**config.mk**
```make
export PLATFORM = ihp-sg13g2
export DESIGN_NAME = sp_access_ctrl_flat
export DESIGN_NICKNAME = d
export VERILOG_FILES = /design/src/rtl/sp_access_ctrl_if.sv /design/src/rtl/sp_access_ctrl.sv /design/src/flat_wrapper.sv
export SDC_FILE = /design/constraint.sdc
export NUM_CORES = 1
export LEC_CHECK = 0
export ABC_AREA = 1
export ABC_CLOCK_PERIOD_IN_PS = 1190
export BUFFER_PORTS_ARGS = -buffer_cell sg13g2_buf_1
export CORE_AREA = 18 18 151 127
export CTS_BUF_LIST = sg13g2_buf_4
export DETAILED_ROUTE_END_ITERATION = 10
export DIE_AREA = 0 0 169 145
export PLACE_DENSITY = 0.95
export SLEW_MARGIN = 20
export SYNTH_ARGS = -nofsm -noshare
export SYNTH_HDL_FRONTEND = slang
export SYNTH_SLANG_ARGS = --single-unit
```
**constraint.sdc**
```tcl
create_clock -name clk_i -period 1.19 [get_ports clk_i]
set_input_delay 0.119 -clock clk_i [delete_from_list [all_inputs] [get_ports clk_i]]
set_output_delay 0.119 -clock clk_i [all_outputs]
set_load 0.01 [all_outputs]
```
**src/rtl/sp_access_ctrl_if.sv**
```systemverilog
// rtl/sp_access_ctrl_if.sv - engine write, host burst read and SP port signal bundle
interface sp_access_ctrl_if #(
    parameter int BUS_WIDTH = 64,
    parameter int AW        = 2,
    parameter int TW        = 2
);
    logic                 eng_wr_req_i;
    logic [TW-1:0]        eng_wr_target_i;
    logic [AW-1:0]        eng_wr_addr_i;
    logic [BUS_WIDTH-1:0] eng_wr_data_i;
    logic                 eng_wr_gnt_o;
    logic                 host_rd_req_i;
    logic [TW-1:0]        host_rd_target_i;
    logic                 host_rd_busy_o;
    logic [BUS_WIDTH-1:0] rd_data_o;
    logic                 rd_valid_o;
    logic                 rd_last_o;
    logic                 rd_ready_i;
    logic                 rd_done_o;
    logic                 sp_we_o;
    logic [TW-1:0]        sp_wtarget_o;
    logic [AW-1:0]        sp_waddr_o;
    logic [BUS_WIDTH-1:0] sp_wdata_o;
    logic [TW-1:0]        sp_rtarget_o;
    logic [AW-1:0]        sp_raddr_o;
    logic [BUS_WIDTH-1:0] sp_rdata_i;

    modport slave (
        input  eng_wr_req_i, eng_wr_target_i, eng_wr_addr_i, eng_wr_data_i,
        input  host_rd_req_i, host_rd_target_i, rd_ready_i, sp_rdata_i,
        output eng_wr_gnt_o, host_rd_busy_o, rd_data_o, rd_valid_o, rd_last_o, rd_done_o,
        output sp_we_o, sp_wtarget_o, sp_waddr_o, sp_wdata_o, sp_rtarget_o, sp_raddr_o
    );

    modport master (
        output eng_wr_req_i, eng_wr_target_i, eng_wr_addr_i, eng_wr_data_i,
        output host_rd_req_i, host_rd_target_i, rd_ready_i, sp_rdata_i,
        input  eng_wr_gnt_o, host_rd_busy_o, rd_data_o, rd_valid_o, rd_last_o, rd_done_o,
        input  sp_we_o, sp_wtarget_o, sp_waddr_o, sp_wdata_o, sp_rtarget_o, sp_raddr_o
    );
endinterface

```
**src/rtl/sp_access_ctrl.sv**
```systemverilog
// rtl/sp_access_ctrl.sv - scratchpad arbiter: engine row writes vs host burst reads
// Optional feature macro: SP_CLEAR_ON_READ_EN (zero each row as the burst captures it)
module sp_access_ctrl #(
    parameter int SP_NTARGETS = 4,
    parameter int DATA_WIDTH  = 32,
    parameter int BUS_WIDTH   = 64
) (
    input  logic               clk_i,
    input  logic               rst_ni,
    sp_access_ctrl_if.slave    bus
);
    localparam int MAX_DIM = BUS_WIDTH / DATA_WIDTH;
    localparam int AW      = 2 * $clog2(MAX_DIM);
    localparam int ROWS    = MAX_DIM * MAX_DIM;
    localparam int TW      = $clog2(SP_NTARGETS);
    localparam logic [AW-1:0] LAST_ROW = AW'(ROWS - 1);

    localparam logic [0:0] ST_IDLE  = 1'b0;
    localparam logic [0:0] ST_BURST = 1'b1;

    logic [0:0]           state;
    logic                 last_eng;
    logic [TW-1:0]        burst_target;
    logic [AW-1:0]        rcnt;
    logic                 rows_left;
    logic [BUS_WIDTH-1:0] rd_data;
    logic                 rd_valid;
    logic                 rd_last;
    logic                 rd_done;

    logic in_idle, in_burst, host_win, load, accept_last, eng_gnt;

    assign in_idle  = (state == ST_IDLE);
    assign in_burst = (state == ST_BURST);

    // last_eng=0 after reset means the host counts as the previous winner
    assign host_win    = in_idle & bus.host_rd_req_i & (~bus.eng_wr_req_i | last_eng);
    assign load        = in_burst & rows_left & (~rd_valid | bus.rd_ready_i);
    assign accept_last = rd_valid & bus.rd_ready_i & rd_last;

`ifdef SP_CLEAR_ON_READ_EN
    assign eng_gnt = bus.eng_wr_req_i & ~in_burst & ~host_win;
`else
    assign eng_gnt = bus.eng_wr_req_i & ~(in_burst & (bus.eng_wr_target_i == burst_target))
                     & ~host_win;
`endif

    always_comb begin
        bus.sp_we_o      = 1'b0;
        bus.sp_wtarget_o = '0;
        bus.sp_waddr_o   = '0;
        bus.sp_wdata_o   = '0;
        if (eng_gnt) begin
            bus.sp_we_o      = 1'b1;
            bus.sp_wtarget_o = bus.eng_wr_target_i;
            bus.sp_waddr_o   = bus.eng_wr_addr_i;
            bus.sp_wdata_o   = bus.eng_wr_data_i;
        end
`ifdef SP_CLEAR_ON_READ_EN
        if (load) begin
            bus.sp_we_o      = 1'b1;
            bus.sp_wtarget_o = burst_target;
            bus.sp_waddr_o   = rcnt;
        end
`endif
    end

    always_ff @(posedge clk_i or negedge rst_ni) begin
        if (!rst_ni) begin
            state        <= ST_IDLE;
            last_eng     <= 1'b0;
            burst_target <= '0;
            rcnt         <= '0;
            rows_left    <= 1'b0;
            rd_data      <= '0;
            rd_valid     <= 1'b0;
            rd_last      <= 1'b0;
            rd_done      <= 1'b0;
        end else begin
            rd_done <= 1'b0;
            if (in_idle) begin
                if (host_win) begin
                    state        <= ST_BURST;
                    burst_target <= bus.host_rd_target_i;
                    rcnt         <= '0;
                    rows_left    <= 1'b1;
                    last_eng     <= 1'b0;
                end else if (bus.eng_wr_req_i) begin
                    last_eng <= 1'b1;
                end
            end
            if (load) begin
                rd_data  <= bus.sp_rdata_i;
                rd_valid <= 1'b1;
                rd_last  <= (rcnt == LAST_ROW);
                // counter parks on the final row instead of wrapping
                if (rcnt == LAST_ROW) rows_left <= 1'b0;
                else                  rcnt      <= rcnt + 1'b1;
            end else if (rd_valid & bus.rd_ready_i) begin
                rd_valid <= 1'b0;
                rd_last  <= 1'b0;
            end
            if (accept_last) begin
                rd_done <= 1'b1;
                state   <= ST_IDLE;
            end
        end
    end

    assign bus.eng_wr_gnt_o   = eng_gnt;
    assign bus.host_rd_busy_o = in_burst;
    assign bus.rd_data_o      = rd_data;
    assign bus.rd_valid_o     = rd_valid;
    assign bus.rd_last_o      = rd_last;
    assign bus.rd_done_o      = rd_done;
    assign bus.sp_rtarget_o   = burst_target;
    assign bus.sp_raddr_o     = rcnt;
endmodule

```
**src/flat_wrapper.sv**
```systemverilog
// flat-port wrapper written by rule: the top's interface ports become plain ports
module sp_access_ctrl_flat 
#(
    parameter int SP_NTARGETS = 4,
    parameter int DATA_WIDTH  = 32,
    parameter int BUS_WIDTH   = 64
)
  (clk_i, rst_ni, bus_eng_wr_req_i, bus_eng_wr_target_i, bus_eng_wr_addr_i, bus_eng_wr_data_i, bus_host_rd_req_i, bus_host_rd_target_i, bus_rd_ready_i, bus_sp_rdata_i, bus_eng_wr_gnt_o, bus_host_rd_busy_o, bus_rd_data_o, bus_rd_valid_o, bus_rd_last_o, bus_rd_done_o, bus_sp_we_o, bus_sp_wtarget_o, bus_sp_waddr_o, bus_sp_wdata_o, bus_sp_rtarget_o, bus_sp_raddr_o);
  sp_access_ctrl_if #(.BUS_WIDTH(BUS_WIDTH), .AW((2)), .TW(2)) bus_i ();
  input  logic clk_i;
  input  logic rst_ni;
  input wire logic [$bits(bus_i.eng_wr_req_i)-1:0] bus_eng_wr_req_i;
  input wire logic [$bits(bus_i.eng_wr_target_i)-1:0] bus_eng_wr_target_i;
  input wire logic [$bits(bus_i.eng_wr_addr_i)-1:0] bus_eng_wr_addr_i;
  input wire logic [$bits(bus_i.eng_wr_data_i)-1:0] bus_eng_wr_data_i;
  input wire logic [$bits(bus_i.host_rd_req_i)-1:0] bus_host_rd_req_i;
  input wire logic [$bits(bus_i.host_rd_target_i)-1:0] bus_host_rd_target_i;
  input wire logic [$bits(bus_i.rd_ready_i)-1:0] bus_rd_ready_i;
  input wire logic [$bits(bus_i.sp_rdata_i)-1:0] bus_sp_rdata_i;
  output wire logic [$bits(bus_i.eng_wr_gnt_o)-1:0] bus_eng_wr_gnt_o;
  output wire logic [$bits(bus_i.host_rd_busy_o)-1:0] bus_host_rd_busy_o;
  output wire logic [$bits(bus_i.rd_data_o)-1:0] bus_rd_data_o;
  output wire logic [$bits(bus_i.rd_valid_o)-1:0] bus_rd_valid_o;
  output wire logic [$bits(bus_i.rd_last_o)-1:0] bus_rd_last_o;
  output wire logic [$bits(bus_i.rd_done_o)-1:0] bus_rd_done_o;
  output wire logic [$bits(bus_i.sp_we_o)-1:0] bus_sp_we_o;
  output wire logic [$bits(bus_i.sp_wtarget_o)-1:0] bus_sp_wtarget_o;
  output wire logic [$bits(bus_i.sp_waddr_o)-1:0] bus_sp_waddr_o;
  output wire logic [$bits(bus_i.sp_wdata_o)-1:0] bus_sp_wdata_o;
  output wire logic [$bits(bus_i.sp_rtarget_o)-1:0] bus_sp_rtarget_o;
  output wire logic [$bits(bus_i.sp_raddr_o)-1:0] bus_sp_raddr_o;
  assign bus_i.eng_wr_req_i = bus_eng_wr_req_i;
  assign bus_i.eng_wr_target_i = bus_eng_wr_target_i;
  assign bus_i.eng_wr_addr_i = bus_eng_wr_addr_i;
  assign bus_i.eng_wr_data_i = bus_eng_wr_data_i;
  assign bus_i.host_rd_req_i = bus_host_rd_req_i;
  assign bus_i.host_rd_target_i = bus_host_rd_target_i;
  assign bus_i.rd_ready_i = bus_rd_ready_i;
  assign bus_i.sp_rdata_i = bus_sp_rdata_i;
  assign bus_eng_wr_gnt_o = bus_i.eng_wr_gnt_o;
  assign bus_host_rd_busy_o = bus_i.host_rd_busy_o;
  assign bus_rd_data_o = bus_i.rd_data_o;
  assign bus_rd_valid_o = bus_i.rd_valid_o;
  assign bus_rd_last_o = bus_i.rd_last_o;
  assign bus_rd_done_o = bus_i.rd_done_o;
  assign bus_sp_we_o = bus_i.sp_we_o;
  assign bus_sp_wtarget_o = bus_i.sp_wtarget_o;
  assign bus_sp_waddr_o = bus_i.sp_waddr_o;
  assign bus_sp_wdata_o = bus_i.sp_wdata_o;
  assign bus_sp_rtarget_o = bus_i.sp_rtarget_o;
  assign bus_sp_raddr_o = bus_i.sp_raddr_o;
  sp_access_ctrl #(.SP_NTARGETS(SP_NTARGETS), .DATA_WIDTH(DATA_WIDTH), .BUS_WIDTH(BUS_WIDTH)) u_core (.clk_i(clk_i), .rst_ni(rst_ni), .bus(bus_i));
endmodule
```
**ihp-sg13g2_excerpts/config.mk**
```make
# Excerpt of ihp-sg13g2/config.mk
# The design's config.mk overrides what is set with ?=.
export DONT_USE_CELLS += \
sg13g2_lgcp_1 \
sg13g2_sighold \
sg13g2_slgcp_1 \
sg13g2_dfrbp_2
export MIN_ROUTING_LAYER    ?= Metal2
export MAX_ROUTING_LAYER    ?= Metal5
```
**ihp-sg13g2_excerpts/tech.lef**
```lef
# Excerpt of ihp-sg13g2/lef/sg13g2_tech.lef
LAYER Metal2
  TYPE ROUTING ;
  DIRECTION VERTICAL ;
  PITCH 0.48 ;
  WIDTH 0.20 ;
END Metal2
LAYER Metal3
  TYPE ROUTING ;
  DIRECTION HORIZONTAL ;
  PITCH 0.42 ;
  WIDTH 0.20 ;
END Metal3
LAYER Metal4
  TYPE ROUTING ;
  DIRECTION VERTICAL ;
  PITCH 0.48 ;
  WIDTH 0.20 ;
END Metal4
LAYER Metal5
  TYPE ROUTING ;
  DIRECTION HORIZONTAL ;
  PITCH 0.42 ;
  WIDTH 0.20 ;
END Metal5
# Excerpt of ihp-sg13g2/lef/sg13g2_stdcell.lef
SITE CoreSite
  CLASS CORE ;
  SIZE 0.48 BY 3.78 ;
END CoreSite
```
**ihp-sg13g2_excerpts/setRC.tcl**
```tcl
# Excerpt of ihp-sg13g2/setRC.tcl
# Resistance in kohm and capacitance in pF, per um of wire. Final timing uses extracted values instead.
set_layer_rc -layer Metal2 -resistance 2.53519E-03 -capacitance 1.69121E-04
set_layer_rc -layer Metal3 -resistance 1.54329E-03 -capacitance 1.82832E-04
set_layer_rc -layer Metal4 -resistance 6.31424E-04 -capacitance 1.66454E-04
set_layer_rc -layer Metal5 -resistance 6.84051E-04 -capacitance 8.57431E-05
set_wire_rc -signal -resistance 2.07259E-03 -capacitance 1.73072E-04
set_wire_rc -clock -resistance 2.48603E-03 -capacitance 1.44812E-04
```
**ihp-sg13g2_excerpts/cells.lib**
```liberty
/* Excerpt of the cell library that the flow read, with its values unchanged. It holds, for a
   selection of cell families, the type with the most total area after synthesis (run 1). Some cells
   of the worst setup path after synthesis (run 1) are included. Some of that path's arcs have their
   delay table, with only the index points near the path's slews and loads. Other cells, attributes
   and tables are omitted. */
/* ihp-sg13g2/lib/sg13g2_stdcell_typ_1p20V_25C.lib */
library (sg13g2_stdcell_typ_1p20V_25C) {
  delay_model : table_lookup;
  capacitive_load_unit (1,pf);
  leakage_power_unit : "1pW";
  time_unit : "1ns";
  voltage_unit : "1V";
  nom_temperature : 25;
  nom_voltage : 1.2;
  operating_conditions (sg13g2_stdcell_typ_1p20V_25C) {
    process : 1;
    temperature : 25;
    voltage : 1.2;
  }
  lu_table_template (TIMING_DELAY_7x7ds1) {
    variable_1 : input_net_transition;
    variable_2 : total_output_net_capacitance;
  }
  cell (sg13g2_buf_1) {
    area : 7.2576;
    pin (X) {
      direction : "output";
      function : "A";
      max_capacitance : 0.3;
      timing () {
        related_pin : "A";
        timing_sense : positive_unate;
        timing_type : combinational;
        cell_rise (TIMING_DELAY_7x7ds1) {
          index_1 ("0.0186, 0.0966, 0.174");
          index_2 ("0.001, 0.0234");
          values ( \
            "0.0497009, 0.115315", \
            "0.0829743, 0.149228", \
            "0.103788, 0.170779" \
          );
        }
      }
    }
    pin (A) {
      direction : "input";
      capacitance : 0.00226339;
    }
  }
  cell (sg13g2_buf_4) {
    area : 14.5152;
    pin (X) {
      direction : "output";
      function : "A";
      max_capacitance : 1.2;
      timing () {
        related_pin : "A";
        timing_sense : positive_unate;
        timing_type : combinational;
        cell_rise (TIMING_DELAY_7x7ds1) {
          index_1 ("0.0186, 0.0966");
          index_2 ("0.001, 0.0936");
          values ( \
            "0.0708627, 0.146472", \
            "0.112562, 0.189354" \
          );
        }
        cell_fall (TIMING_DELAY_7x7ds1) {
          index_1 ("0.0186, 0.0966");
          index_2 ("0.001, 0.0936, 0.156");
          values ( \
            "0.0624446, 0.126646, 0.162059", \
            "0.0998451, 0.165055, 0.200625" \
          );
        }
      }
    }
    pin (A) {
      direction : "input";
      capacitance : 0.00370215;
    }
  }
  cell (sg13g2_buf_8) {
    area : 23.5872;
    cell_leakage_power : 692.69;
    pin (X) {
      direction : "output";
      function : "A";
      max_capacitance : 2.4;
    }
    pin (A) {
      direction : "input";
      capacitance : 0.00856578;
    }
  }
  cell (sg13g2_dfrbpq_1) {
    area : 48.9888;
    cell_leakage_power : 510.516;
    pin (Q) {
      direction : "output";
      function : "IQ";
      max_capacitance : 0.3;
      timing () {
        related_pin : "CLK";
        timing_sense : non_unate;
        timing_type : rising_edge;
        cell_rise (TIMING_DELAY_7x7ds1) {
          index_1 ("0.0186, 0.0966, 0.174");
          index_2 ("0.001, 0.0234, 0.039");
          values ( \
            "0.156312, 0.221556, 0.264872", \
            "0.193883, 0.259702, 0.303134", \
            "0.219552, 0.28525, 0.328671" \
          );
        }
      }
    }
    pin (CLK) {
      direction : "input";
      capacitance : 0.00276968;
    }
    pin (D) {
      direction : "input";
      capacitance : 0.00141962;
    }
    pin (RESET_B) {
      direction : "input";
      capacitance : 0.00508666;
    }
    ff (IQ,IQN) {
      clear : "RESET_B'";
      clocked_on : "CLK";
      next_state : "D";
    }
  }
  cell (sg13g2_inv_1) {
    area : 5.4432;
    cell_leakage_power : 63.0032;
    pin (Y) {
      direction : "output";
      function : "!(A)";
      max_capacitance : 0.3;
      timing () {
        related_pin : "A";
        timing_sense : negative_unate;
        timing_type : combinational;
        cell_fall (TIMING_DELAY_7x7ds1) {
          index_1 ("0.0186, 0.0966, 0.174");
          index_2 ("0.001, 0.0234");
          values ( \
            "0.0198838, 0.0721482", \
            "0.0396842, 0.11785", \
            "0.0504068, 0.151895" \
          );
        }
      }
    }
    pin (A) {
      direction : "input";
      capacitance : 0.00286745;
    }
  }
  cell (sg13g2_mux2_1) {
    area : 18.144;
    cell_leakage_power : 246.339;
    pin (X) {
      direction : "output";
      function : "(!S*A0)+(S*A1)";
      max_capacitance : 0.3;
    }
    pin (A0) {
      direction : "input";
      capacitance : 0.00278055;
    }
    pin (A1) {
      direction : "input";
      capacitance : 0.00288461;
    }
    pin (S) {
      direction : "input";
      capacitance : 0.00505031;
    }
  }
  cell (sg13g2_nand2_2) {
    area : 10.8864;
    pin (Y) {
      direction : "output";
      function : "!(A*B)";
      max_capacitance : 0.6;
      timing () {
        related_pin : "A";
        timing_sense : negative_unate;
        timing_type : combinational;
        cell_fall (TIMING_DELAY_7x7ds1) {
          index_1 ("0.0186, 0.0966");
          index_2 ("0.001, 0.0468");
          values ( \
            "0.027759, 0.128487", \
            "0.0486642, 0.169885" \
          );
        }
      }
    }
    pin (A) {
      direction : "input";
      capacitance : 0.00559162;
    }
    pin (B) {
      direction : "input";
      capacitance : 0.00571313;
    }
  }
  cell (sg13g2_nor2_1) {
    area : 7.2576;
    pin (Y) {
      direction : "output";
      function : "!(A+B)";
      max_capacitance : 0.3;
      timing () {
        related_pin : "A";
        timing_sense : negative_unate;
        timing_type : combinational;
        cell_rise (TIMING_DELAY_7x7ds1) {
          index_1 ("0.0186, 0.0966, 0.174");
          index_2 ("0.001, 0.0234");
          values ( \
            "0.0419479, 0.172917", \
            "0.0656106, 0.20404", \
            "0.078468, 0.231196" \
          );
        }
      }
    }
    pin (A) {
      direction : "input";
      capacitance : 0.00304068;
    }
    pin (B) {
      direction : "input";
      capacitance : 0.00291906;
    }
  }
  cell (sg13g2_nor3_1) {
    area : 9.072;
    cell_leakage_power : 95.0841;
    pin (Y) {
      direction : "output";
      function : "!(A+B+C)";
      max_capacitance : 0.3;
    }
    pin (A) {
      direction : "input";
      capacitance : 0.00301098;
    }
    pin (B) {
      direction : "input";
      capacitance : 0.00302226;
    }
    pin (C) {
      direction : "input";
      capacitance : 0.00289876;
    }
  }
}
```
**Use of the excerpt's cells after synthesis (run 1)**

Cells by type:

| cell type | count | total area (µm²) |
|---|---|---|
| dfrbpq_1 | 74 | 3,625.2 |
| mux2_1 | 64 | 1,161.2 |
| nor3_1 | 59 | 535.2 |
| inv_1 | 76 | 413.7 |
| buf_8 | 7 | 165.1 |
| buf_4 | 8 | 116.1 |
| buf_1 | 6 | 43.5 |
| nand2_2 | 3 | 32.7 |
| nor2_1 | 4 | 29.0 |
| types not in the excerpt (12) | 41 | 473.6 |
| total | 342 | 6,595.3 |

**Worst setup path after synthesis (run 1), arc by arc**

No wires, ideal clock.

- Path type: flip-flop to output port
- Launch clock arrival: 0.0000 ns

Arcs:

| cell type | arc | edges | input transition (ns) | fanout | load (pF) | arc delay (ns) | output arrival (ns) |
|---|---|---|---|---|---|---|---|
| dfrbpq_1 | CLK->Q | rise->rise | 0.0000 | 4 | 0.0217 | 0.2075 | 0.2075 |
| inv_1 | A->Y | rise->fall | 0.0966 | 3 | 0.0090 | 0.0677 | 0.2752 |
| nand3_1 | B->Y | fall->rise | 0.0480 | 1 | 0.0039 | 0.0488 | 0.3240 |
| buf_4 | A->X | rise->rise | 0.0382 | 8 | 0.0274 | 0.1029 | 0.4269 |
| nand2_2 | A->Y | rise->fall | 0.0448 | 1 | 0.0036 | 0.0408 | 0.4677 |
| buf_4 | A->X | fall->fall | 0.0285 | 6 | 0.0262 | 0.0846 | 0.5523 |
| buf_4 | A->X | fall->fall | 0.0350 | 10 | 0.0304 | 0.0907 | 0.6430 |
| nor2_1 | A->Y | fall->rise | 0.0382 | 2 | 0.0123 | 0.1149 | 0.7579 |
| buf_1 | A->X | rise->rise | 0.1272 | 1 | 0.0100 | 0.1179 | 0.8758 |

- Arrival time: 0.8758 ns
- Required time: 1.0710 ns
- Slack: 0.1952 ns

==> metrics.md, run 1 <==
| Metric | Value |
|---|---|
| CP arrival | `1.26 ns` |
| CP Launch Type | `flop` |
| CTS Buf Count | `17` |
| #FFs+latches synth | `74` |
| Worst r2r path cells | `7` |
| Worst skew pair latency | `0.28 ns` |
| Area fraction in compound gates after synthesis | `between 1 and 1.5%` |
| IO Count | `approximately 280` |
| Longest Clk Path Bufs | `2` |
| Metal3 wire len | `8490 um` |
| Top-count cell post-synth | `inv_1` |
| Routed len/inst | `approximately 34 um` |
| Area delta synth->final | `61.9%` |
| Main combinational cell family by area after synthesis | `multiplexers` |
| Port bufs | `280` |
| Hold slack | `0.0227 ns` |
| Worst IR drop on VDD | `approximately 4200 uV` |
| Placer Congestion | `about 0.62` |
| Die W | `169 um` |
| # clock sinks | `74` |
| Most instantiated cells after synthesis | `76 x inv_1, 74 x dfrbpq_1, 64 x mux2_1` |
| First-pass GRT wire length | `between 30000 and 40000 um` |
| Max Slew Vio Count | `0` |
| Total iterations of the first detailed-routing run | `5` |
| Critical Path RT | `roughly 1.1 ns` |
| Failing checks | `max-fanout violations, negative setup slack` |
| Largest net degree at the start of global routing | `17` |
| CP max FO | `8` |
| Final instance area | `roughly 11000 um^2` |
| Synth cell types | `21` |
| Die H | `about 150 um` |
| CP Capture Type | `output pin` |
| Final period demand of the worst path | `roughly 1.4 ns` |
| Antenna violations before repair | `0` |
| Metal2 WL | `around 13000 um` |
| Status | `complete, but fails checks` |
| H-tree levels | `4` |
| Hold_sp | `bus_rd_ready_i` |
| Max-Cap Viols | `0` |
| Vias | `~4100` |
| Final net count | `~840` |
| Worst slew pin tran | `~0.24 ns` |
| Period utilization | `116%` |
| Overall Global Routing Usage | `between 10% and 20%` |
| Normalized max-slew margin | `~91%` |
| Worst Skew | `between 0.006 and 0.007 ns` |
| Routed wire length | `about 24000 um` |
| Initial DRC Count | `roughly 300` |
| Drt drc | `0` |
| Final Instance Count excl. Fillers | `just over 700` |
| Vias per cell | `a little under 6` |
| Cell Area, Synth | `about 6600 um^2` |
| Grt ovf | `0` |
| Maximum clock frequency | `roughly 730 MHz` |
| Share of cells above drive strength 1 | `a little under a third` |
| Biggest area consumer among synthesized cells | `dfrbpq_1` |
| HP Class | `input pin to flop` |
| TritonCTS clock tree | `done` |
| Rows | `28` |
| Mux share of post-synthesis cell area | `between 10% and 20%` |
| Vias in the first global route | `between 3000 and 4000` |
| Worst Setup SP | `u_core.last_eng` |
| R2r startpoint | `u_core.bus.host_rd_busy_o` |
| Power per cell area | `480 nW/um^2` |
| Final core utilization | `76.2%` |
| Final Total Pwr | `between 5 and 6 mW` |
| Post-DP HPWL | `16200 um` |
| Post-Synthesis Cells | `about 340` |
| Synth area leaders | `dfrbpq_1 55%, mux2_1 18%, nor3_1 8.1%` |
| Post-route ant nets | `0` |
| Clock-pin transition on the worst setup and hold timing paths | `about 0.050 ns` |
| Syn_nets | `481` |
| Worst Setup Path Type | `flop to output pin` |
| Cell Area, Placed | `a little under 9000 um^2` |
| Xor/xnor cell area share of the yosys netlist | `0.440%` |
| Hold Path Cell Cnt | `3` |
| Seq/Total Area, Yosys | `a little over half` |
| Tap cells | `0` |
| Avg Cell Area, Syn | `roughly 19 um^2` |
| Die area | `approximately 25000 um^2` |
| Ant. Diodes | `0` |
| Yosys Warn Count | `1` |
| RSZ-0062 raised after global routing | `yes` |
| Metal4 WL | `between 1500 and 2000 um` |
| Simple-gate share of the synthesized area | `a little over an eighth` |
| Final WS setup | `-0.188 ns` |
| Final setup vio count | `70` |
| Max-fanout violation count | `1` |
| Cell leakage power | `approximately 320 nW` |
| Final hold violations | `0` |
| Starting Density | `47.0%` |
| Core box area | `between 10000 and 15000 um^2` |
| Dpl cells | `650` |
| Top FF cell, synth | `dfrbpq_1` |
| Clk Tree Root Cell | `buf_4` |
| Post-synth top area share | `between 50 and 60%` |
-- repair_timing --
item,4_1_cts,5_1_grt
setup endpoints to repair,70,107
pin swaps,23,33
hold endpoints to repair,0,13
setup buffers,11,12
hold buffers,0,13
gates resized for setup,151,56
-- worst max-delay path: stages, from the launching register on --
cell and delay [ns]:
dfrbpq_2 0.20, inv_4 0.03, nand2_2 0.05, nand3_1 0.09
nand2_2 0.08, buf_8 0.11, buf_16 0.09, buf_16 0.08
nor3_2 0.13, buf_2 0.13
-- final timing paths --
check	end	slack (ns)
worst max register to register	u_core.bus.rd_data_o[27]	0.08
worst min register to register	u_core.bus.rd_done_o	0.31
max in group asynchronous	u_core.bus.rd_data_o[2]	0.50
min in group asynchronous	u_core.bus.sp_raddr_o[0]	0.16
worst max-delay path	bus_sp_wdata_o[26]	-0.19
worst min-delay path	u_core.bus.rd_done_o	0.02
-- state kept, by name (all words and copies together) (netlist names) --
register and count:
u_core.bus.sp_rtarget_o 2, u_core.rows_left 1, u_core.bus.sp_raddr_o 2, u_core.bus.host_rd_busy_o 1, u_core.bus.rd_done_o 1, u_core.bus.rd_last_o 1, u_core.bus.rd_data_o 64, u_core.last_eng 1
u_core.bus.rd_valid_o 1
-- layer usage --
layer | up-vias | GRT usage (%) | share of wire, %
Metal3 | 258 | 15.1 | 36
Metal2 | 1961 | 31.2 | 56
Metal5 | - | 0 | 0.025
Metal4 | 2 | 0.810 | 7.8
Metal1 | 1885 | - | -
-- where the power goes --
part           internal, mW         switching, mW  total, mW
clock                 0.535                 0.582       1.12
sequential             3.34  0.000000000000000125       3.34
combinational         0.355                 0.315      0.669
-- final cells by class --
cell class / instances / area [um^2]
fill: 510 / 3340
multi-input combinational: 166 / 2540
inverter: 77 / 425
sequential: 74 / 3630
clock buffer: 17 / 247
clock inverter: 6 / 32.7
timing repair buffer: 368 / 3810
-- logic make-up (layout without fill, tap and decap cells) --
family,count (synthesis),in the layout
flip-flops,74,74
AO/OA/AOI/OAI,9,9
multiplexers,64,64
AND/OR/NAND/NOR,91,91
buffers and inverters,102,468
XOR/XNOR,2,2
-- through the flow --
step | setup WS (ns) | TNS (ns)
floorplan | 0.195 | 0
global placement | 0.0954 | 0
detailed placement | 0.0498 | 0
CTS | -0.0683 | -2.79
global route | -0.245 | -12.87
finish | -0.188 | -7.57
-- cell usage in the layout, fill, tap and decap left out, drive strengths merged, types with 4 or more instances in the layout --
cell type / netlist / routed
a21oi: 4 / 4
buf: 25 / 372
dfrbpq: 74 / 74
dlygate4sd3: 0 / 13
inv: 77 / 83
mux2: 64 / 64
nand2: 14 / 14
nor2: 4 / 4
nor3: 69 / 69
o21ai: 5 / 5
Power figures use the tool's default switching activity.
==> inputs of run 2 (changes only) <==
Settings changed: ABC_AREA 1 to unset, ABC_CLOCK_PERIOD_IN_PS 1190 to 1360, CORE_AREA 18 18 151 127 to 18 18 155 131, DIE_AREA 0 0 169 145 to 0 0 173 149, PLACE_DENSITY 0.95 to 0.91, RECOVER_POWER set to 100.
Clock period 1.19 ns to 1.36 ns, I/O delays scaled along.
==> run 2 against run 1 <==
Compared with the run above:
- the run ends with max-fanout violations unresolved
- hold slack gained 0.019 ns
- critical path depth down 3
- first-iteration DRC count increased by 3.4%
- non-clock buffer count fell by 29
- core utilization is 15 points lower
- clock skew is 0.0025 ns lower
- die area increased by 5.2%
- wire length is 18% lower
- cell area down 15%
- critical endpoint is now bus_sp_wdata_o[47]
- largest cell class is now sequential cells
- largest power group unchanged
==> metrics.md, run 2 <==
| Metric | Value |
|---|---|
| Top-count cell post-synth | `dfrbpq_1 (was inv_1)` |
| Hold slack | `0.0414 ns (was 0.0227 ns)` |
| Worst skew pair latency | `0.28 ns (about the same)` |
| Global route hottest layer | `Metal2 (unchanged)` |
| Syn_nets | `475 (was 481)` |
| Power per cell area | `1030 nW/um^2 (was 480 nW/um^2)` |
| Metal4 GRT Util | `0.307% (was 0.810%)` |
| Overall Global Routing Usage | `9.72% (was 11.3%)` |
| Crit-path cells | `xnor2_1 -> and3_1 -> buf_4 -> buf_4 -> nor3_1 -> buf_1 (was inv_4 -> nand2_2 -> nand3_1 -> nand2_2 -> buf_8 -> buf_16 -> buf_16 -> nor3_2 -> buf_2)` |
| Final setup vio count | `0 (was 70)` |
| Synth area leaders | `dfrbpq_1 56%, mux2_1 18%, nor3_1 9.6% (was dfrbpq_1 55%, mux2_1 18%, nor3_1 8.1%)` |
| CP Launch Type | `flop (unchanged)` |
| Max Slew Vio Count | `0 (unchanged)` |
| Post-Synthesis Cells | `336 (was 342)` |
| Failing checks | `max-fanout violations (was max-fanout violations, negative setup slack)` |
| CP arrival | `1.16 ns (was 1.26 ns)` |
| Max-fanout violation count | `1 (unchanged)` |
| Die area | `25800 um^2 (was 24500 um^2)` |
| CP Capture Type | `output pin (unchanged)` |
| Hold_sp | `bus_sp_rdata_i[5] (was bus_rd_ready_i)` |
| Worst Setup Path Type | `flop to output pin (unchanged)` |
| Drt drc | `0 (unchanged)` |
| Clk Tree Root Cell | `buf_4 (unchanged)` |
| Leading cell type in the layout, fill and taps excluded | `buf_1 (unchanged)` |
| Vias | `3694 (was 4106)` |
| Worst path top cell family by delay | `buffers and inverters (unchanged)` |
| Worst Hold Path EP | `u_core.bus.rd_data_o[5] (was u_core.bus.rd_done_o)` |
| Worst r2r path cells | `7 (unchanged)` |
| Cell Area, Synth | `6490 um^2 (was 6600 um^2)` |
| Longest Clk Path Bufs | `2 (unchanged)` |
| Largest net degree at the start of global routing | `17 (unchanged)` |
| Most used cell along the critical path | `buf_4` |
| Slowest library cell on the worst path | `dfrbpq_1 (was dfrbpq_2)` |
| Die W | `173 um (was 169 um)` |
| Metal3 usage | `14.3% (was 15.1%)` |
| R2r startpoint | `u_core.bus.host_rd_busy_o (unchanged)` |
| Area delta synth->final | `40.6% (was 61.9%)` |
| Top FF cell, synth | `dfrbpq_1 (unchanged)` |
| Routed wire length | `19500 um (was 23800 um)` |
| Routed len/inst | `28.9 um (was 33.6 um)` |
| Core box area | `14900 um^2 (was 14000 um^2)` |
| Initial DRC Count | `306 (was 296)` |
| Post-DP HPWL | `16400 um (was 16200 um)` |
| Synth cell types | `25 (was 21)` |
| Cell Area, Placed | `8640 um^2 (was 8730 um^2)` |
| Most instantiated cells after synthesis | `74 x dfrbpq_1, 71 x inv_1, 69 x nor3_1 (was 76 x inv_1, 74 x dfrbpq_1, 64 x mux2_1)` |
| Worst reg2reg setup slack | `0.08 ns (about the same)` |
| Hold Path Cell Cnt | `2 (was 3)` |
| Rows | `29 (was 28)` |
| Worst IR drop on VDD | `12900 uV (was 4170 uV)` |
| Vias in the first global route | `3661 (was 3849)` |
| Port bufs | `280 (unchanged)` |
| Commonest non-fill, non-tap cells in the layout | `297 x buf_1, 77 x inv_1, 72 x dfrbpq_1 (was 231 x buf_1, 85 x buf_2, 82 x inv_1)` |
| Final Total Pwr | `9.38 mW (was 5.13 mW)` |
| Avg Cell Area, Syn | `19.3 um^2 (about the same)` |
| Post-route ant nets | `0 (unchanged)` |
| # clock sinks | `74 (unchanged)` |
| Worst slew pin tran | `0.234 ns (was 0.235 ns)` |
| Post-Place Worst Slack | `0.178 ns (was 0.0498 ns)` |
| HP Class | `input pin to flop (unchanged)` |
| Max-Cap Viols | `0 (unchanged)` |
| Antenna violations before repair | `0 (unchanged)` |
| Ant. Diodes | `0 (unchanged)` |
| RSZ-0062 raised after global routing | `yes (unchanged)` |
| CTS Buf Count | `17 (unchanged)` |
| Grt ovf | `0 (unchanged)` |
| Biggest area consumer among synthesized cells | `dfrbpq_1 (unchanged)` |
| WP buf/inv | `3 (was 5)` |
| CP max FO | `8 (unchanged)` |
| Period utilization | `a little over nine tenths` |
| Final instance area | `9130 um^2 (was 10700 um^2)` |
| Clock-pin transition on the worst setup and hold timing paths | `0.04 ns (was 0.05 ns)` |
| Die H | `149 um (was 145 um)` |
| Placer Congestion | `0.605 (was 0.623)` |
| Status | `complete, but fails checks (unchanged)` |
| Metal2 GRT Util | `26.0% (was 31.2%)` |
| RR Endpoint | `u_core.bus.rd_data_o[50] (was u_core.bus.rd_data_o[27])` |
| Maximum clock frequency | `about 770 MHz` |
| Final period demand of the worst path | `1.30 ns` |
| #FFs+latches synth | `74 (unchanged)` |
| Normalized max-slew margin | `90.7% (was 90.6%)` |
| Cell leakage power | `425 nW (was 319 nW)` |
| Yosys Warn Count | `1 (unchanged)` |
| Total iterations of the first detailed-routing run | `4 (was 5)` |
| Starting Density | `43.5% (was 47.0%)` |
| Filler cell count | `747 (was 510)` |
| TritonCTS clock tree | `done (unchanged)` |
| Post-synth top area share | `55.8% (was 55.0%)` |
| Vias per cell | `5.48 (was 5.80)` |
| Tap cells | `0 (unchanged)` |
| Max FFs per register | `64 (unchanged)` |
| Critical Path RT | `1.22 ns (was 1.07 ns)` |
| IO Count | `281 (unchanged)` |
| Share of cells above drive strength 1 | `11.3% (was 30.2%)` |
| H-tree levels | `4 (unchanged)` |
| Worst Skew | `0.00392 ns (was 0.00647 ns)` |
| Seq/Total Area, Yosys | `55.8% (was 55.0%)` |
| Final net count | `809 (was 843)` |
| Worst path max stage delay | `0.20 ns (about the same)` |
| Final WS setup | `0.0591 ns (was -0.188 ns)` |
| Final hold violations | `0 (unchanged)` |
| First-pass GRT wire length | `27900 um (was 30300 um)` |
[run 2: changes by cell type in the layout (fill, tap and decap cells not counted), moves of 3 or more]
cell / before / now
nor3_2: 62 / 11
nor3_1: 7 / 58
buf_1: 231 / 297
inv_1: 82 / 77
buf_2: 85 / 32
buf_16: 15 / 0
buf_4: 28 / 25
dlygate4sd3_1: 13 / 0
buf_8: 13 / 2
o21ai_1: 5 / 2
nand2_1: 10 / 4
[run 2: worst max-delay path by stage]
stage / endpoint / slack, ns / startpoint / depth (start not counted)
after floorplan: bus_sp_we_o / 0.36 / u_core.bus.host_rd_busy_o / 6
after global placement: u_core.bus.rd_data_o[17] / 0.27 / u_core.bus.host_rd_busy_o / 5
after detailed placement: u_core.bus.rd_data_o[20] / 0.18 / u_core.bus.host_rd_busy_o / 5
after CTS: bus_sp_wdata_o[46] / -0.01 / u_core.bus.sp_rtarget_o[1] / 6
after global routing: bus_sp_wdata_o[47] / -0.009 / u_core.bus.host_rd_busy_o / 6
final: bus_sp_wdata_o[47] / 0.06 / u_core.bus.sp_rtarget_o[1] / 6
[run 2: timing repair]
item / CTS / global route
gates resized for setup: 12 / 48
endpoints found under the setup margin: 59 / 69
setup buffers: 0 / 3
hold buffers: 0 / 0
[run 2: report_power, final]
part,internal (mW),switching (mW)
clock network,0.468,0.481
logic,1.84,1.76
registers,4.45,0.386
[run 2: cell families after synthesis]
group	Yosys count	share of synthesized area, %
muxes	66	18.4
AOI/OAI and AO/OA	7	1.12
buffers and inverters	95	11.2
DFF	74	55.8
and+or+nand+nor	92	13.0
xor gates and xnor gates	2	0.447
[run 2: area by class of cell]
cell class | count | area [um^2] | area share, %
clock buffers | 17 | 247 | 2.70
clock inverters | 6 | 32.7 | 0.358
flip-flops and latches | 74 | 3630 | 39.7
repair buffers | 339 | 2610 | 28.6
inverters | 71 | 386 | 4.23
multi-input cells | 167 | 2230 | 24.4
[run 2: layer usage]
metal   routed length [um]  part of all wire, %
Metal5                   0                    0
Metal4                 916                  4.7
Metal3                7780                   40
Metal2               10800                   55
[run 2: through the flow]
step           TNS [ns]  cells  utilization, %
6_report              0    674            61.1
5_1_grt         -0.0263    674            61.1
4_1_cts          -0.173    671            59.9
3_5_place_dp          0    648            57.8
3_3_place_gp          0    648            57.8
2_1_floorplan         0    336               -
[run 2: worst reg2reg max path: cells and delay by family, from the launching register on]
family | cells | stage delay [ns]
muxes | 1 | 0.20
DFF | 1 | 0.20
buffers and inverters | 4 | 0.57
and+or+nand+nor | 2 | 0.20
==> inputs of run 3 (changes only) <==
Settings changed: BUFFER_PORTS_ARGS -buffer_cell sg13g2_buf_1 to -buffer_cell sg13g2_buf_4.
==> run 3 against run 2 <==
Compared with the run above:
- the run ends with max-fanout violations, negative setup slack unresolved
- via count grew 5.3%
- critical endpoint is now bus_sp_wdata_o[26]
- die area is the same
- first-iteration DRC count shrank 1.6%
- total power grew 20%
- cell count grew 0.45%
- count of clock-buffer cells in the layout is the same
- combinational power grew 48%
- hold slack gained 0.0061 ns
- core utilization grew 18 points
- wire length grew 24%
- sequential cell count is the same
==> metrics.md, run 3 (synthesized netlist as in run 2, its figures left out) <==
| Metric | Value |
|---|---|
| Dpl cells | `640 (was 648)` |
| Initial DRC Count | `301 (was 306)` |
| Worst skew pair latency | `0.28 ns (about the same)` |
| Metal2 WL | `13500 um (was 10800 um)` |
| Worst Setup Path Type | `flop to output pin (unchanged)` |
| Final net count | `812 (was 809)` |
| Overall Global Routing Usage | `10.8% (was 9.72%)` |
| Vias | `3890 (was 3694)` |
| Period utilization | `108% (was 95.7%)` |
| Antenna violations before repair | `0 (unchanged)` |
| Post-DP HPWL | `17900 um (was 16400 um)` |
| Final period demand of the worst path | `1.47 ns (was 1.30 ns)` |
| Total iterations of the first detailed-routing run | `5 (was 4)` |
| CP arrival | `1.33 ns (was 1.16 ns)` |
| Grt ovf | `0 (unchanged)` |
| Failing checks | `max-fanout violations, negative setup slack (was max-fanout violations)` |
| Leading cell type in the layout, fill and taps excluded | `buf_4 (was buf_1)` |
| Final hold violations | `0 (unchanged)` |
| Largest net degree at the start of global routing | `17 (unchanged)` |
| Vias per cell | `5.75 (was 5.48)` |
| Final core utilization | `78.9% (was 61.1%)` |
| Maximum clock frequency | `680 MHz (was 769 MHz)` |
| RSZ-0062 raised after global routing | `yes (unchanged)` |
| Longest Clk Path Bufs | `2 (unchanged)` |
| HP Class | `input pin to flop (unchanged)` |
| Port bufs | `280 (unchanged)` |
| Max layer used | `Metal4 (unchanged)` |
| Metal4 WL | `1520 um (was 916 um)` |
| Die area | `25800 um^2 (unchanged)` |
| Rows | `29 (unchanged)` |
| Clock-pin transition on the worst setup and hold timing paths | `0.05 ns (was 0.04 ns)` |
| Die H | `149 um (unchanged)` |
| Core box area | `14900 um^2 (unchanged)` |
| IO Count | `281 (unchanged)` |
| Commonest non-fill, non-tap cells in the layout | `303 x buf_4, 77 x inv_1, 70 x dfrbpq_1 (was 297 x buf_1, 77 x inv_1, 72 x dfrbpq_1)` |
| Normalized max-slew margin | `90.4% (was 90.7%)` |
| Max Slew Vio Count | `0 (unchanged)` |
| Final setup vio count | `5 (was 0)` |
| Clk Tree Root Cell | `buf_4 (unchanged)` |
| Post-route ant nets | `0 (unchanged)` |
| # clock sinks | `74 (unchanged)` |
| Critical Path RT | `1.22 ns (about the same)` |
| Routed wire length | `24100 um (was 19500 um)` |
| Drt drc | `0 (unchanged)` |
| Final Instance Count excl. Fillers | `677 (was 674)` |
| CP Launch Type | `flop (unchanged)` |
| Final WS setup | `-0.110 ns (was 0.0591 ns)` |
| Worst Skew | `0.00751 ns (was 0.00392 ns)` |
| Ant. Diodes | `0 (unchanged)` |
| Cell leakage power | `345 nW (was 425 nW)` |
| CTS Buf Count | `17 (unchanged)` |
| FF/Latch Area | `3630 um^2 (about the same)` |
| Max-fanout violation count | `1 (unchanged)` |
| TritonCTS clock tree | `done (unchanged)` |
| Vias in the first global route | `3737 (was 3661)` |
| Area delta synth->final | `81.6% (was 40.6%)` |
| Final instance area | `11800 um^2 (was 9130 um^2)` |
| Final setup TNS | `-0.181 ns (was 0 ns)` |
| Share of cells above drive strength 1 | `58.8% (was 11.3%)` |
| Max FFs per register | `64 (unchanged)` |
| Placer Congestion | `0.607 (was 0.605)` |
| Cell Area, Placed | `10600 um^2 (was 8640 um^2)` |
| First-pass GRT wire length | `30600 um (was 27900 um)` |
| Tap cells | `0 (unchanged)` |
| Area of the multi-input gates | `2560 um^2 (was 2230 um^2)` |
| CP max FO | `8 (unchanged)` |
| Filler cell count | `504 (was 747)` |
| Routed len/inst | `35.6 um (was 28.9 um)` |
| Power per cell area | `951 nW/um^2 (was 1030 nW/um^2)` |
| Die W | `173 um (unchanged)` |
| Hold slack | `0.0474 ns (was 0.0414 ns)` |
| Max-Cap Viols | `0 (unchanged)` |
| CTS Hold Bufs | `0 (unchanged)` |
| H-tree levels | `4 (unchanged)` |
| Starting Density | `43.5% (unchanged)` |
| CP Capture Type | `output pin (unchanged)` |
| Worst IR drop on VDD | `8870 uV (was 12900 uV)` |
| Status | `complete, but fails checks (unchanged)` |
| Worst slew pin tran | `0.240 ns (was 0.234 ns)` |
| Metal3 wire len | `9040 um (was 7780 um)` |
## run 3: cell count changes in the layout (fill, tap and decap cells not counted), sizes merged
cell / previous run / this run
buf: 356 / 359
## run 3: final timing paths
check	start	endpoint	slack [ns]	depth (start not counted)
max reg2reg	u_core.bus.host_rd_busy_o	u_core.bus.rd_data_o[26]	0.09	7
max in group asynchronous	rst_ni	u_core.bus.sp_rtarget_o[0]	0.65	3
min reg2reg	u_core.bus.rd_last_o	u_core.bus.rd_last_o	0.32	2
min	bus_sp_rdata_i[40]	u_core.bus.rd_data_o[40]	0.05	2
min in group asynchronous	rst_ni	u_core.bus.rd_data_o[22]	0.19	1
max	u_core.bus.host_rd_busy_o	bus_sp_wdata_o[26]	-0.11	7
## run 3: power by group
part	switching [mW]	internal, mW
logic	2.10	3.25
registers	0.445	4.45
clock network	0.500	0.468
total	3.04	8.17
## run 3: worst max-delay path: stages, from the launching register on
cell,delay (ns)
dfrbpq_2,0.20
nand3b_1,0.09
nand2_2,0.14
buf_4,0.12
buf_8,0.08
buf_4,0.10
nor3_1,0.17
buf_4,0.16
## run 3: area by class of cell
| class | count | share of cell area (%) |
|---|---|---|
| Multi-Input combinational cell | 167 | 21.7 |
| Clock buffer | 17 | 2.09 |
| Clock inverter | 6 | 0.277 |
| Inverter | 71 | 3.28 |
| Sequential cell | 74 | 30.8 |
| Timing Repair Buffer | 342 | 41.8 |
## run 3: what timing repair did
item | CTS | global route
setup endpoints to repair | 70 | 77
pin swaps | 1 | 11
setup buffers | 3 | 12
gates resized for setup | 35 | 90
## run 3: per-stage QoR
stage	total power [mW]	setup slack (ns)
global route	11.7	-0.168
detailed placement	9.38	0.0376
global placement	9.22	0.186
CTS	10.5	-0.0135
finish	11.2	-0.110
floorplan	7.00	0.362
## run 3: routing by layer
layer,up-vias,global-route usage [%]
Metal2,1885,29.6
Metal5,-,0
Metal4,0,0
Metal3,176,15.7
Metal1,1829,-
